<file path="src/rtl/debug_snapshot_streamer_if.sv">
// UART RX/TX byte handshake plus the data-RAM read port owned by the debug streamer.
interface debug_snapshot_streamer_if #(
    parameter int WORD_W = 32,
    parameter int RAM_AW = 8
) ();
    logic [7:0]        rx_data;
    logic              rx_available;
    logic              rx_read;
    logic [7:0]        tx_data;
    logic              tx_valid;
    logic              tx_ready;
    logic              ram_src;
    logic [RAM_AW-1:0] ram_addr;
    logic [WORD_W-1:0] ram_data;

    modport master (
        input  rx_data, rx_available, tx_ready, ram_data,
        output rx_read, tx_data, tx_valid, ram_src, ram_addr
    );

    modport slave (
        output rx_data, rx_available, tx_ready, ram_data,
        input  rx_read, tx_data, tx_valid, ram_src, ram_addr
    );
endinterface

</file>
<file path="src/rtl/debug_snapshot_streamer.sv">
// UART-driven step/run controller that streams a snapshot + RAM dump + trailer per halt.
// All outputs registered; one byte per accepted transfer, waits indefinitely on tx_ready low.
module debug_snapshot_streamer #(
    parameter int          WORD_W         = 32,
    parameter int          NUM_WORDS      = 16,
    parameter int          RAM_AW         = 8,
    parameter int          RAM_DUMP_WORDS = 32,
    parameter logic [7:0]  CMD_STEP       = 8'h73,
    parameter logic [7:0]  CMD_CONT       = 8'h63,
    parameter logic [7:0]  CMD_RESET      = 8'h72,
    parameter logic [7:0]  TRAILER        = 8'hFF
) (
    input  logic                        clk_i,
    input  logic                        rst_ni,
    debug_snapshot_streamer_if.master   bus,
    input  logic                        end_of_program_i,
    input  logic [NUM_WORDS*WORD_W-1:0] snapshot_bus_i,
    output logic                        pipe_enable_o,
    output logic                        pipe_reset_o,
    output logic                        led_idle_o,
    output logic                        led_step_o,
    output logic                        led_run_o,
    output logic                        led_send_o,
    output logic [15:0]                 sent_count_o
);
    localparam int BPW       = WORD_W / 8;
    localparam int SR_W      = NUM_WORDS * WORD_W;
    localparam int REG_BYTES = NUM_WORDS * BPW;
    localparam int BC_W      = $clog2(REG_BYTES + 1);
    localparam int LAST_RAM  = (RAM_DUMP_WORDS > 0) ? RAM_DUMP_WORDS - 1 : 0;

    typedef enum logic [3:0] {
        S_IDLE, S_STEP, S_RUN, S_CAPTURE, S_SEND_REGS,
        S_RAM_ADDR, S_RAM_WAIT, S_SEND_RAM, S_SEND_TRAIL
    } state_e;

    state_e            state_q, state_d;
    logic [SR_W-1:0]   sr_q, sr_d, cap_sr;
    logic [BC_W-1:0]   bcnt_q, bcnt_d;
    logic [RAM_AW-1:0] ram_addr_q, ram_addr_d;
    logic              ram_src_q, ram_src_d;
    logic              tx_valid_q, tx_valid_d;
    logic              rx_read_q, rx_read_d;
    logic              pipe_en_q, pipe_en_d;
    logic              pipe_rst_q, pipe_rst_d;
    logic [15:0]       sent_q, sent_d;
    logic [3:0]        led_q, led_d;
    logic              xfer;

    // Reorder so word 0 sits at the top: the outgoing byte is always sr_q's top byte.
    for (genvar k = 0; k < NUM_WORDS; k++) begin : g_cap
        assign cap_sr[(NUM_WORDS-1-k)*WORD_W +: WORD_W] = snapshot_bus_i[k*WORD_W +: WORD_W];
    end

    assign xfer = tx_valid_q & bus.tx_ready;

    always_comb begin
        state_d    = state_q;
        sr_d       = sr_q;
        bcnt_d     = bcnt_q;
        ram_addr_d = ram_addr_q;
        ram_src_d  = ram_src_q;
        tx_valid_d = tx_valid_q;
        rx_read_d  = 1'b0;
        pipe_en_d  = 1'b0;
        pipe_rst_d = 1'b0;
        sent_d     = sent_q;
        if (xfer && sent_q != 16'hFFFF) begin
            sent_d = sent_q + 16'd1;
        end

        case (state_q)
            S_IDLE: begin
                // Skip the cycle the pop is in flight: the FIFO head is still the old byte.
                if (bus.rx_available && !rx_read_q) begin
                    rx_read_d = 1'b1;
                    if (bus.rx_data == CMD_STEP) begin
                        state_d   = S_STEP;
                        pipe_en_d = 1'b1;
                    end else if (bus.rx_data == CMD_CONT) begin
                        state_d   = S_RUN;
                        pipe_en_d = 1'b1;
                    end else if (bus.rx_data == CMD_RESET) begin
                        pipe_rst_d = 1'b1;
                    end
                end
            end
            S_STEP: state_d = S_CAPTURE;
            S_RUN: begin
                if (end_of_program_i) begin
                    state_d = S_CAPTURE;
                end else begin
                    pipe_en_d = 1'b1;
                end
            end
            S_CAPTURE: begin
                sr_d       = cap_sr;
                bcnt_d     = BC_W'(REG_BYTES - 1);
                sent_d     = 16'd0;
                ram_addr_d = '0;
                tx_valid_d = 1'b1;
                state_d    = S_SEND_REGS;
            end
            S_SEND_REGS: begin
                if (xfer) begin
                    sr_d = sr_q << 8;
                    if (bcnt_q == '0) begin
                        tx_valid_d = 1'b0;
                        if (RAM_DUMP_WORDS > 0) begin
                            state_d   = S_RAM_ADDR;
                            ram_src_d = 1'b1;
                        end else begin
                            state_d             = S_SEND_TRAIL;
                            sr_d[SR_W-1 -: 8]   = TRAILER;
                            tx_valid_d          = 1'b1;
                        end
                    end else begin
                        bcnt_d = bcnt_q - 1'b1;
                    end
                end
            end
            S_RAM_ADDR: state_d = S_RAM_WAIT;
            S_RAM_WAIT: begin
                sr_d[SR_W-1 -: WORD_W] = bus.ram_data;
                bcnt_d                 = BC_W'(BPW - 1);
                tx_valid_d             = 1'b1;
                state_d                = S_SEND_RAM;
            end
            S_SEND_RAM: begin
                if (xfer) begin
                    sr_d = sr_q << 8;
                    if (bcnt_q == '0) begin
                        if (ram_addr_q == RAM_AW'(LAST_RAM)) begin
                            state_d           = S_SEND_TRAIL;
                            ram_src_d         = 1'b0;
                            ram_addr_d        = '0;
                            sr_d[SR_W-1 -: 8] = TRAILER;
                        end else begin
                            tx_valid_d = 1'b0;
                            ram_addr_d = ram_addr_q + 1'b1;
                            state_d    = S_RAM_ADDR;
                        end
                    end else begin
                        bcnt_d = bcnt_q - 1'b1;
                    end
                end
            end
            S_SEND_TRAIL: begin
                if (xfer) begin
                    tx_valid_d = 1'b0;
                    state_d    = S_IDLE;
                end
            end
            default: state_d = S_IDLE;
        endcase

        case (state_d)
            S_IDLE:  led_d = 4'b0001;
            S_STEP:  led_d = 4'b0010;
            S_RUN:   led_d = 4'b0100;
            default: led_d = 4'b1000;
        endcase
    end

    always_ff @(posedge clk_i) begin
        if (!rst_ni) begin
            state_q    <= S_IDLE;
            sr_q       <= '0;
            bcnt_q     <= '0;
            ram_addr_q <= '0;
            ram_src_q  <= 1'b0;
            tx_valid_q <= 1'b0;
            rx_read_q  <= 1'b0;
            pipe_en_q  <= 1'b0;
            pipe_rst_q <= 1'b0;
            sent_q     <= 16'd0;
            led_q      <= 4'b0001;
        end else begin
            state_q    <= state_d;
            sr_q       <= sr_d;
            bcnt_q     <= bcnt_d;
            ram_addr_q <= ram_addr_d;
            ram_src_q  <= ram_src_d;
            tx_valid_q <= tx_valid_d;
            rx_read_q  <= rx_read_d;
            pipe_en_q  <= pipe_en_d;
            pipe_rst_q <= pipe_rst_d;
            sent_q     <= sent_d;
            led_q      <= led_d;
        end
    end

    assign bus.rx_read    = rx_read_q;
    assign bus.tx_data    = sr_q[SR_W-1 -: 8];
    assign bus.tx_valid   = tx_valid_q;
    assign bus.ram_src    = ram_src_q;
    assign bus.ram_addr   = ram_addr_q;
    assign pipe_enable_o  = pipe_en_q;
    assign pipe_reset_o   = pipe_rst_q;
    assign led_idle_o     = led_q[0];
    assign led_step_o     = led_q[1];
    assign led_run_o      = led_q[2];
    assign led_send_o     = led_q[3];
    assign sent_count_o   = sent_q;
endmodule

</file>
<file path="src/flat_wrapper.sv">
// flat-port wrapper written by rule: the top's interface ports become plain ports
module debug_snapshot_streamer_flat 
#(
    parameter int          WORD_W         = 32,
    parameter int          NUM_WORDS      = 16,
    parameter int          RAM_AW         = 8,
    parameter int          RAM_DUMP_WORDS = 32,
    parameter logic [7:0]  CMD_STEP       = 8'h73,
    parameter logic [7:0]  CMD_CONT       = 8'h63,
    parameter logic [7:0]  CMD_RESET      = 8'h72,
    parameter logic [7:0]  TRAILER        = 8'hFF
)
  (clk_i, rst_ni, end_of_program_i, snapshot_bus_i, pipe_enable_o, pipe_reset_o, led_idle_o, led_step_o, led_run_o, led_send_o, sent_count_o, bus_rx_data, bus_rx_available, bus_tx_ready, bus_ram_data, bus_rx_read, bus_tx_data, bus_tx_valid, bus_ram_src, bus_ram_addr);
  debug_snapshot_streamer_if #(.WORD_W(WORD_W), .RAM_AW(RAM_AW)) bus_i ();
  input  logic clk_i;
  input  logic rst_ni;
  input  logic end_of_program_i;
  input  logic [NUM_WORDS*WORD_W-1:0] snapshot_bus_i;
  output logic pipe_enable_o;
  output logic pipe_reset_o;
  output logic led_idle_o;
  output logic led_step_o;
  output logic led_run_o;
  output logic led_send_o;
  output logic [15:0] sent_count_o;
  input wire logic [$bits(bus_i.rx_data)-1:0] bus_rx_data;
  input wire logic [$bits(bus_i.rx_available)-1:0] bus_rx_available;
  input wire logic [$bits(bus_i.tx_ready)-1:0] bus_tx_ready;
  input wire logic [$bits(bus_i.ram_data)-1:0] bus_ram_data;
  output wire logic [$bits(bus_i.rx_read)-1:0] bus_rx_read;
  output wire logic [$bits(bus_i.tx_data)-1:0] bus_tx_data;
  output wire logic [$bits(bus_i.tx_valid)-1:0] bus_tx_valid;
  output wire logic [$bits(bus_i.ram_src)-1:0] bus_ram_src;
  output wire logic [$bits(bus_i.ram_addr)-1:0] bus_ram_addr;
  assign bus_i.rx_data = bus_rx_data;
  assign bus_i.rx_available = bus_rx_available;
  assign bus_i.tx_ready = bus_tx_ready;
  assign bus_i.ram_data = bus_ram_data;
  assign bus_rx_read = bus_i.rx_read;
  assign bus_tx_data = bus_i.tx_data;
  assign bus_tx_valid = bus_i.tx_valid;
  assign bus_ram_src = bus_i.ram_src;
  assign bus_ram_addr = bus_i.ram_addr;
  debug_snapshot_streamer #(.WORD_W(WORD_W), .NUM_WORDS(NUM_WORDS), .RAM_AW(RAM_AW), .RAM_DUMP_WORDS(RAM_DUMP_WORDS), .CMD_STEP(CMD_STEP), .CMD_CONT(CMD_CONT), .CMD_RESET(CMD_RESET), .TRAILER(TRAILER)) u_core (.clk_i(clk_i), .rst_ni(rst_ni), .bus(bus_i), .end_of_program_i(end_of_program_i), .snapshot_bus_i(snapshot_bus_i), .pipe_enable_o(pipe_enable_o), .pipe_reset_o(pipe_reset_o), .led_idle_o(led_idle_o), .led_step_o(led_step_o), .led_run_o(led_run_o), .led_send_o(led_send_o), .sent_count_o(sent_count_o));
endmodule
</file>
<file path="config.mk">
export PLATFORM = ihp-sg13g2
export DESIGN_NAME = debug_snapshot_streamer_flat
export DESIGN_NICKNAME = d
export VERILOG_FILES = /design/src/rtl/debug_snapshot_streamer_if.sv /design/src/rtl/debug_snapshot_streamer.sv /design/src/flat_wrapper.sv
export SDC_FILE = /design/constraint.sdc
export NUM_CORES = 1
export LEC_CHECK = 0
export ABC_AREA = 1
export BUFFER_PORTS_ARGS = -buffer_cell sg13g2_buf_2
export CELL_PAD_IN_SITES_DETAIL_PLACEMENT = 1
export CELL_PAD_IN_SITES_GLOBAL_PLACEMENT = 1
export CORE_MARGIN = 35
export CORE_UTILIZATION = 40
export CTS_CLUSTER_DIAMETER = 120
export CTS_CLUSTER_SIZE = 4
export DETAILED_ROUTE_END_ITERATION = 12
export PLACE_DENSITY_LB_ADDON = 0.1
export SLEW_MARGIN = 20
export SYNTH_ARGS = -nofsm -noshare
export SYNTH_HDL_FRONTEND = slang
export SYNTH_SLANG_ARGS = --single-unit
</file>
<file path="constraint.sdc">
create_clock -name clk_i -period 2.9 [get_ports clk_i]
set_clock_uncertainty 0.15 [all_clocks]
set_input_delay 0.87 -clock clk_i [delete_from_list [all_inputs] [get_ports clk_i]]
set_output_delay 0.87 -clock clk_i [all_outputs]
set_load 0.01 [all_outputs]
</file>
==> results.toml, run 1 <==
[floorplanning]
dieArea_um2 = 182000
tap_cells = 0
die_h_um = 426
io_pins = 598
die_x_um = 426
start_util = 0.406
core_area_um2 = 125000
row_count = 93

[detailed_routing]
detail-route-antenna-nets = 0
wl_metal3_um = 64700
wl_per_cell_um = 31.2
drtPass1Iterations = 4
wl_metal4_um = 2090
dr_total_vias = 25900
drc = 0
wirelength_um = 146000
metal2Wirelength_um = 79300
dr.first_iter.drc_count = 1128
avgViaCountPerCell = 5.54

[clock_tree]
cts_setup_buffers = 0
cts_hold_buffers = 0
htreeDepth = 5
clock_path_buffers = 4
clk_pin_slew_worst_paths_ns = 0.02
cts_buffers = 188
cts_resized = 0
root_buffer = "buf_16"
cts_tree = "done"
clkLatencyLatePin_ns = 0.40
cts_sinks = 556

[critical_path]
cpLargestDelayFamily = "buffers and inverters"
crit_path_max_incr_delay_ns = 0.30
critPathCaptureType = "flip-flop"
cp-start-kind = "flip-flop"
cp-endpoint = "u_core.bcnt_q[2]$_SDFFE_PN0P_"
path_cells = "nor2_1 > inv_1 > nor2_1 > inv_1 > a22oi_1 > inv_1 > a21oi_1 > buf_1 > o21ai_1 > a21oi_1"
reg2reg_to = "u_core.bcnt_q[2]$_SDFFE_PN0P_"
reg2reg_depth = 10
path_buf_inv = 4
crit_arrival_ns = 2.31
critPathLaunch = "u_core.state_q[3]$_SDFF_PN0_"
path_class = "reg2reg"
cp_max_fo = 8
cp_slowest_cell = "a22oi_1"
crit_top_cell = "inv_1"
reg2reg_slack_ns = 0.69
timing.rr.start = "u_core.state_q[3]$_SDFF_PN0_"
crit_required_ns = 3.01
worst-path-stages = 10

[flow_run]
maxCapViolCount = 0

[yosys]
netlist_area_um2 = 50800
avgSynthCellArea_um2 = 16.0
yosys_warnings = 1
synthFlopType = "dfrbpq_1"
ys_ff_latch = 556
ys_seq_area_frac = 0.536
netlist_instances = 3177
synth_cell_type_count = 30

[cells_and_area]
postLayoutCoreUtil = 0.561
diodes = 0
final_cell_mix = "1012 x a21oi_1, 614 x buf_2, 556 x dfrbpq_1, 556 x tiehi, 521 x o21ai_1"
final_cell_area_um2 = 70300
layout_commonest_cell = "a21oi_1"
drive_gt1_frac = 0.184
syn_to_final_growth_pct = 38.4
nets = 5228

[timing]
layout_setup_ws_ns = 0.694
slew_headroom = 0.850
report.final.slew_viol_count = 0
grt_setup_unrepaired = "no"
fin_setup_tns_ns = 0
finalCritPeriodShare = 0.761
min_period_ns = 2.21
drv_fanout = 1
fmax_mhz = 453
hold_viol_final = 0
worstMarginPinSlew_ns = 0.376
setup_viol_count_final = 0

[place]
dpl.hpwl_um = 119000
placed_area_um2 = 61300
placement.io_buffers = 597
place_congestion = 0.593
dp_slack_ns = 0.405

[grt]
grt_first_pass_wirelength_um = 212000
antenna_found_initial = 1
grtUsagemetal2 = 0.246
grt_util_metal4 = 0.00161
overflow = 0
use_metal3 = 0.165
grt_pass1_vias = 28200
gr-max-usage-layer = "Metal2"
grt_start_max_net_pins = 17
track_usage = 0.101

[power_and_ir_drop]
pwr_density_cell_nw_per_um2 = 348
max-vdd-ir-drop_mv = 9.46
p_leak_nw = 3480

[hold_path]
worstHoldPathType = "reg2reg"
hold_start = "u_core.bus.ram_addr[2]$_SDFFE_PN0P_"

[status]
violations = "max-fanout violations"
status = "complete, but fails checks"
==> worst min-delay path, delay by kind of cell (launching register included) <==
kind,cells,cell delay (ns)
DFF,1,0.18
AOI/OAI and AO/OA,1,0.05
and+or+nand+nor,1,0.03
==> where the power goes <==
group          total (mW)  internal, mW  switching [mW]
Sequential           10.4          10.4        0.000494
Clock                13.4          9.94            3.45
Combinational       0.660         0.283           0.377
==> kinds of logic (layout without fill, tap and decap cells) <==
group                     after synthesis  after routing  share of synthesized area
buffers and inverters                 367           1315                     0.0562
AOI/OAI and AO/OA                    1585           1585                      0.288
DFF                                   556            556                      0.536
xor gates and xnor gates                8              8                    0.00229
other                                   1            556                   0.000143
and+or+nand+nor                       660            660                      0.117
==> how the worst min path moves through the flow <==
stage                                               end  slack (ns)  depth (start not counted)
CTS                 u_core.bus.ram_addr[2]$_SDFFE_PN0P_        0.15                          2
detailed placement  u_core.bus.ram_addr[2]$_SDFFE_PN0P_        0.14                          2
finish              u_core.bus.ram_addr[2]$_SDFFE_PN0P_        0.15                          2
global route        u_core.bus.ram_addr[3]$_SDFFE_PN0P_        0.17                          2
floorplan                   u_core.sr_q[0]$_SDFFE_PN0P_        0.14                          2
global placement    u_core.bus.ram_addr[3]$_SDFFE_PN0P_        0.14                          2
==> synth_stat cells (2+ instances only) <==
library cell / instances / area, um2
buf_2: 110 / 998
a22oi_1: 11 / 119
a21oi_2: 7 / 102
nor3_2: 6 / 98.0
buf_4: 6 / 87.1
inv_2: 2 / 14.5
nand2_2: 14 / 152
nor3_1: 12 / 109
nor2_2: 3 / 32.7
buf_1: 199 / 1440
a21oi_1: 1012 / 9180
o21ai_1: 521 / 4730
nor2b_2: 3 / 38.1
nor2b_1: 511 / 4640
and2_1: 2 / 18.1
nand4_1: 5 / 54.4
nand2b_1: 5 / 45.4
nand3_1: 18 / 163
nor2_1: 41 / 298
nand2_1: 38 / 276
a221oi_1: 33 / 479
buf_8: 2 / 47.2
xnor2_1: 7 / 102
dfrbpq_1: 556 / 27200
inv_1: 48 / 261
==> layout make-up <==
class	count	area (um2)
flip-flops and latches	556	27200
tie cells	556	4040
clock buffers	199	9030
repair buffers	1066	9030
fillers	8308	54900
inverters	50	276
multi-input cells	2253	20700
==> state kept, by name (all words and copies together) (netlist names) <==
name	cells
u_core.sr_q	512
u_core.sent_count_o	16
u_core.bus.ram_addr	8
u_core.bcnt_q	7
u_core.led_q	4
u_core.state_q	4
u_core.bus.ram_src	1
u_core.bus.rx_read	1
u_core.bus.tx_valid	1
u_core.pipe_enable_o	1
u_core.pipe_reset_o	1
==> through the flow <==
stage                     hold slack [ns]  total power, mW  instances
after floorplan                     0.137             10.7       3732
after global placement              0.137             11.1       4481
after detailed placement            0.144             11.1       4481
after CTS                           0.150             24.5       4680
after global routing                0.171             25.0       4680
final                               0.152             24.5       4680
==> layer usage <==
metal   share of wire  vias to the layer above
Metal1              -                    14000
Metal3           0.44                      228
Metal2           0.54                    11700
Metal4          0.014                        2
Metal5       0.000096                        -
Power figures use the tool's default switching activity.
==> run 2, diff against run 1 <==
--- a/config.mk
+++ b/config.mk
@@ -5,7 +5,7 @@
 export SDC_FILE = /design/constraint.sdc
 export NUM_CORES = 1
 export LEC_CHECK = 0
-export ABC_AREA = 1
+export ABC_AREA = 0
 export BUFFER_PORTS_ARGS = -buffer_cell sg13g2_buf_2
 export CELL_PAD_IN_SITES_DETAIL_PLACEMENT = 1
 export CELL_PAD_IN_SITES_GLOBAL_PLACEMENT = 1
==> constraint.sdc (replaced) <==
create_clock -name clk_i -period 2.3 [get_ports clk_i]
set_clock_uncertainty 0.15 [all_clocks]
set_input_delay 0.69 -clock clk_i [delete_from_list [all_inputs] [get_ports clk_i]]
set_output_delay 0.69 -clock clk_i [all_outputs]
set_load 0.01 [all_outputs]
==> results.toml, run 2 <==
[cells_and_area]
largest_register = "u_core.sr_q"
fillers = 9277
final_cell_mix = "992 x nand2_1, 976 x a21oi_1, 634 x buf_2"
layout_commonest_cell = "nand2_1"
largest_register_ffs = 512
diodes = 0
syn_to_final_growth_pct = 35.5
nets = 5743
drive_gt1_frac = 0.169

[critical_path]
reg2reg_slack_ns = 0.31
cpLargestDelayFamily = "buffers and inverters"
critPathCaptureType = "flip-flop"
crit_path_max_incr_delay_ns = 0.22
cp_max_fo = 8
path_cells = "buf_1 > inv_1 > nor2_1 > or4_1 > buf_8 > buf_4 > buf_4 > buf_2 > buf_1 > buf_1 > a21oi_1 > a21oi_1 > nor2_1"
path_buf_inv = 8
crit_required_ns = 2.42
cp_slowest_cell = "dfrbpq_1"
cp-start-kind = "flip-flop"
crit_arrival_ns = 2.12
path_class = "reg2reg"
crit_top_cell = "buf_1"

[floorplanning]
start_util = 0.404
die_h_um = 437
die_x_um = 437
tap_cells = 0
io_pins = 598
row_count = 96
dieArea_um2 = 191000
core_area_um2 = 133000

[clock_tree]
cts_sinks = 556
htreeDepth = 5
clock_path_buffers = 4
clk_pin_slew_worst_paths_ns = 0.02
cts_hold_buffers = 0
clkLatencyLatePin_ns = 0.40
root_buffer = "buf_16"
cts_tree = "done"
cts_resized = 0
cts_buffers = 188
cts_setup_buffers = 0

[timing]
fin_setup_tns_ns = 0
fmax_mhz = 501
setup_viol_count_final = 0
finalCritPeriodShare = 0.867
drv_fanout = 1
hold_viol_final = 0
grt_setup_unrepaired = "no"
slew_headroom = 0.872
worstMarginPinSlew_ns = 0.321
min_period_ns = 1.99
layout_setup_ws_ns = 0.305
report.final.slew_viol_count = 0

[detailed_routing]
dr_total_vias = 27800
drc = 0
dr.first_iter.drc_count = 1078
avgViaCountPerCell = 5.35
wl_per_cell_um = 29.7
wirelength_um = 154000
drtPass1Iterations = 4
detail-route-antenna-nets = 0

[yosys]
synth_top_area_frac = 0.507
netlist_instances = 3663
yosys_warnings = 1
ys_ff_latch = 556
synth_most_common_cell = "nand2_1"
synth.largest_area_cell = "dfrbpq_1"
ys_top_cells_by_count = "992 x nand2_1, 976 x a21oi_1, 556 x dfrbpq_1"
synthFlopType = "dfrbpq_1"
synth.area.top_cells = "dfrbpq_1 51%, a21oi_1 16%, nand2_1 13%, nor2_1 7.2%, buf_4 2.4%"
ys_seq_area_frac = 0.507
synth_cell_type_count = 37
avgSynthCellArea_um2 = 14.7
netlist_area_um2 = 53800

[grt]
grt_start_max_net_pins = 17
antenna_found_initial = 1
overflow = 0
grt_first_pass_wirelength_um = 226000
grt_pass1_vias = 30400
track_usage = 0.102

[power_and_ir_drop]
p_leak_nw = 3700
switching_share = 0.157
pwr-share-comb = 0.026
max-vdd-ir-drop_mv = 19.9
clkPwrFrac = 0.548
pwr_density_cell_nw_per_um2 = 424
p_seq_frac = 0.426
netSwitchingPower_mw = 4.85
p_int_mw = 26.0

[status]
status = "complete, but fails checks"
violations = "max-fanout violations"

[place]
place_congestion = 0.610
dpl.hpwl_um = 126000
dp_slack_ns = 0.0369
placement.io_buffers = 597

[flow_run]
maxCapViolCount = 0

[hold_path]
worstHoldPathType = "reg2reg"
==> run 2: final cells by class <==
type | instances | area [um2] | share of cell area
inverters | 15 | 81.6 | 0.00112
multi-input cells | 2755 | 22800 | 0.313
flip-flops and latches | 556 | 27200 | 0.374
repair buffers | 1114 | 9630 | 0.132
clock buffers | 199 | 9030 | 0.124
tie cells | 556 | 4040 | 0.0554
==> run 2: final timing paths <==
kind | startpoint | to | depth (start not counted)
max reg2reg | u_core.state_q[2]$_SDFF_PN0_ | u_core.sr_q[129]$_SDFFE_PN0P_ | 13
min reg2reg | u_core.bcnt_q[6]$_SDFFE_PN0P_ | u_core.bcnt_q[6]$_SDFFE_PN0P_ | 2
max | u_core.state_q[2]$_SDFF_PN0_ | u_core.sr_q[129]$_SDFFE_PN0P_ | 13
min | u_core.bcnt_q[6]$_SDFFE_PN0P_ | u_core.bcnt_q[6]$_SDFFE_PN0P_ | 2
==> run 2: cell families (layout without fill, tap and decap cells) <==
logic type                Yosys count  after routing  synth area share
and+or+nand+nor                  1639           1639             0.228
AOI/OAI and AO/OA                1078           1078             0.184
DFF                               556            556             0.507
buffers and inverters             351           1328            0.0689
muxes                              25             25           0.00844
xor gates and xnor gates           13             13           0.00351
other                               1            556          0.000135
==> run 2: through the flow <==
step           hold slack, ns  instances  area, um2  total power, mW   util
3_5_place_dp            0.125       4996      63800             14.0  0.480
5_1_grt                 0.143       5195      72800             31.5  0.548
4_1_cts                 0.131       5195      72800             30.9  0.548
3_3_place_gp            0.120       4995      63800             14.0  0.480
6_report                0.125       5195      72800             30.8  0.548
2_1_floorplan          0.0978       4218      57800             13.5      -
==> run 2: per-layer routing <==
metal	GRT usage	routed length [um]	vias up
Metal1	-	-	15100
Metal2	0.248	82900	12500
Metal3	0.169	70000	192
Metal4	0.000283	1130	4
Metal5	0	16	-
==> run 2: power by group through the flow <==
| stage | Clock (mW) | Combinational [mW] | Sequential [mW] |
|---|---|---|---|
| floorplan | 0 | 0.280 | 13.2 |
| global placement | 0 | 0.795 | 13.2 |
| detailed placement | 0 | 0.795 | 13.2 |
| CTS | 17.0 | 0.800 | 13.1 |
| global route | 17.5 | 0.903 | 13.1 |
| finish | 16.9 | 0.812 | 13.1 |
==> run 2: worst min-delay path, cell delays in order (launching register included) <==
cell      delay, ns
dfrbpq_1       0.17
nand2_1        0.04
a21oi_1        0.03
==> run 3, diff against run 2 <==
==> constraint.sdc (replaced) <==
create_clock -name clk_i -period 2.01 [get_ports clk_i]
set_clock_uncertainty 0.15 [all_clocks]
set_input_delay 0.603 -clock clk_i [delete_from_list [all_inputs] [get_ports clk_i]]
set_output_delay 0.603 -clock clk_i [all_outputs]
set_load 0.01 [all_outputs]
==> results.toml, run 3 (synthesis gave the netlist of run 2 again) <==
[timing]
finalCritPeriodShare = 0.920
drv_fanout = 1
layout_setup_ws_ns = 0.160
slew_headroom = 0.867
hold_viol_final = 0
grt_setup_unrepaired = "no"
min_period_ns = 1.85
worstMarginPinSlew_ns = 0.335
report.final.slew_viol_count = 0
fin_hold_ws_ns = 0.132
fin_setup_tns_ns = 0
setup_viol_count_final = 0
fmax_mhz = 541

[critical_path]
timing.rr.start = "u_core.state_q[1]$_SDFF_PN0_"
path_buf_inv = 4
crit_arrival_ns = 1.96
cpLargestDelayFamily = "buffers and inverters"
cp-start-kind = "flip-flop"
critPathCaptureType = "flip-flop"
crit_required_ns = 2.12
cp_slowest_cell = "dfrbpq_1"
path_class = "reg2reg"
reg2reg_slack_ns = 0.16
reg2reg_depth = 10
cp-endpoint = "u_core.sr_q[271]$_SDFFE_PN0P_"
worst-path-stages = 10
path_cells = "xor2_1 > nor2_1 > buf_8 > buf_4 > buf_4 > buf_1 > nand2_1 > a21oi_1 > a21oi_1 > nor2_1"
critPathLaunch = "u_core.state_q[1]$_SDFF_PN0_"
reg2reg_to = "u_core.sr_q[271]$_SDFFE_PN0P_"
crit_path_max_incr_delay_ns = 0.28
cp_max_fo = 8

[power_and_ir_drop]
p_int_mw = 29.7
max-vdd-ir-drop_mv = 15.4
pwr-share-comb = 0.027
clkPwrFrac = 0.548
pwr_density_cell_nw_per_um2 = 479
netSwitchingPower_mw = 5.60
power.total_mw = 35.3
switching_share = 0.158
p_leak_nw = 3670
p_seq_frac = 0.425

[clock_tree]
cts_hold_buffers = 0
cts_sinks = 556
clk_pin_slew_worst_paths_ns = 0.02
root_buffer = "buf_16"
htreeDepth = 5
clkLatencyLatePin_ns = 0.40
clock_path_buffers = 4
cts_buffers = 188
cts_tree = "done"

[grt]
antenna_found_initial = 0
track_usage = 0.103
grt_start_max_net_pins = 17
overflow = 0
grt_first_pass_wirelength_um = 227000
grt_pass1_vias = 30500

[flow_run]
maxCapViolCount = 0

[cells_and_area]
fillers = 9229
postLayoutCoreUtil = 0.555
nets = 5777
diodes = 0
drive_gt1_frac = 0.185
largest_register = "u_core.sr_q"
layout_commonest_cell = "nand2_1"
syn_to_final_growth_pct = 37.2
final_cell_mix = "992 x nand2_1, 976 x a21oi_1, 678 x buf_2"
largest_register_ffs = 512

[floorplanning]
row_count = 96
die_x_um = 437
tap_cells = 0
core_area_um2 = 133000
dieArea_um2 = 191000
die_h_um = 437
start_util = 0.404
io_pins = 598

[detailed_routing]
detail-route-antenna-nets = 0
wirelength_um = 156000
drtPass1Iterations = 5
dr_total_vias = 27800
dr.first_iter.drc_count = 1138
wl_per_cell_um = 29.7
avgViaCountPerCell = 5.32
drc = 0

[place]
place_congestion = 0.615
dp_slack_ns = -0.124
dpl.hpwl_um = 126000
placement.io_buffers = 597

[hold_path]
worstHoldPathType = "reg2reg"

[status]
violations = "max-fanout violations"
status = "complete, but fails checks"
run 3: worst min-delay path by stage:
stage                                        startpoint                             end  slack (ns)  depth (start not counted)
after floorplan           u_core.bcnt_q[6]$_SDFFE_PN0P_   u_core.bcnt_q[6]$_SDFFE_PN0P_         0.1                          2
after detailed placement  u_core.bcnt_q[6]$_SDFFE_PN0P_   u_core.bcnt_q[6]$_SDFFE_PN0P_        0.13                          2
after global routing                     bus_rx_data[0]  u_core.pipe_reset_o$_SDFF_PP0_        0.11                          2
after global placement    u_core.bcnt_q[6]$_SDFFE_PN0P_   u_core.bcnt_q[6]$_SDFFE_PN0P_        0.12                          2
after CTS                                bus_rx_data[0]  u_core.pipe_reset_o$_SDFF_PP0_        0.12                          2
final                     u_core.bcnt_q[6]$_SDFFE_PN0P_   u_core.bcnt_q[6]$_SDFFE_PN0P_        0.13                          2
run 3: routing by layer:
layer	track usage	up-vias	wire [um]
Metal2	0.251	12400	84500
Metal1	-	15200	-
Metal3	0.169	192	69700
Metal5	0	-	0
Metal4	0	0	1270
run 3: worst register-to-register path: cells and delay by family, from the launching register on:
family / cells / stage delay, ns
AOI/OAI and AO/OA: 2 / 0.15
xor gates and xnor gates: 1 / 0.21
buffers and inverters: 4 / 0.58
DFF: 1 / 0.28
and+or+nand+nor: 3 / 0.34
run 3: final cells by class:
| cell class | count | area [um2] | share of cell area |
|---|---|---|---|
| Inverter | 15 | 81.6 | 0.00111 |
| Multi-Input combinational cell | 2755 | 22800 | 0.309 |
| Sequential cell | 556 | 27200 | 0.369 |
| Timing Repair Buffer | 1148 | 10600 | 0.143 |
| Tie cell | 556 | 4040 | 0.0547 |
| Clock buffer | 199 | 9030 | 0.122 |
run 3: what timing repair did:
item                       4_1_cts  5_1_grt
gates resized for setup          2        4
pin swaps                        0        0
setup endpoints to repair      111       57
setup buffers                    0        3
run 3: through the flow:
stage | std cells | instance area, um2
after global placement | 5025 | 64700
after CTS | 5226 | 73700
after detailed placement | 5027 | 64700
after global routing | 5229 | 73700
after floorplan | 4218 | 57800
final | 5229 | 73700
run 3: power groups by stage:
stage                     Combinational, mW  Clock [mW]  Sequential [mW]
final                                 0.948        19.4             15.0
after global routing                   1.05        20.0             15.0
after CTS                             0.932        19.5             15.0
after detailed placement              0.926           0             15.1
after global placement                0.925           0             15.1
after floorplan                       0.321           0             15.1
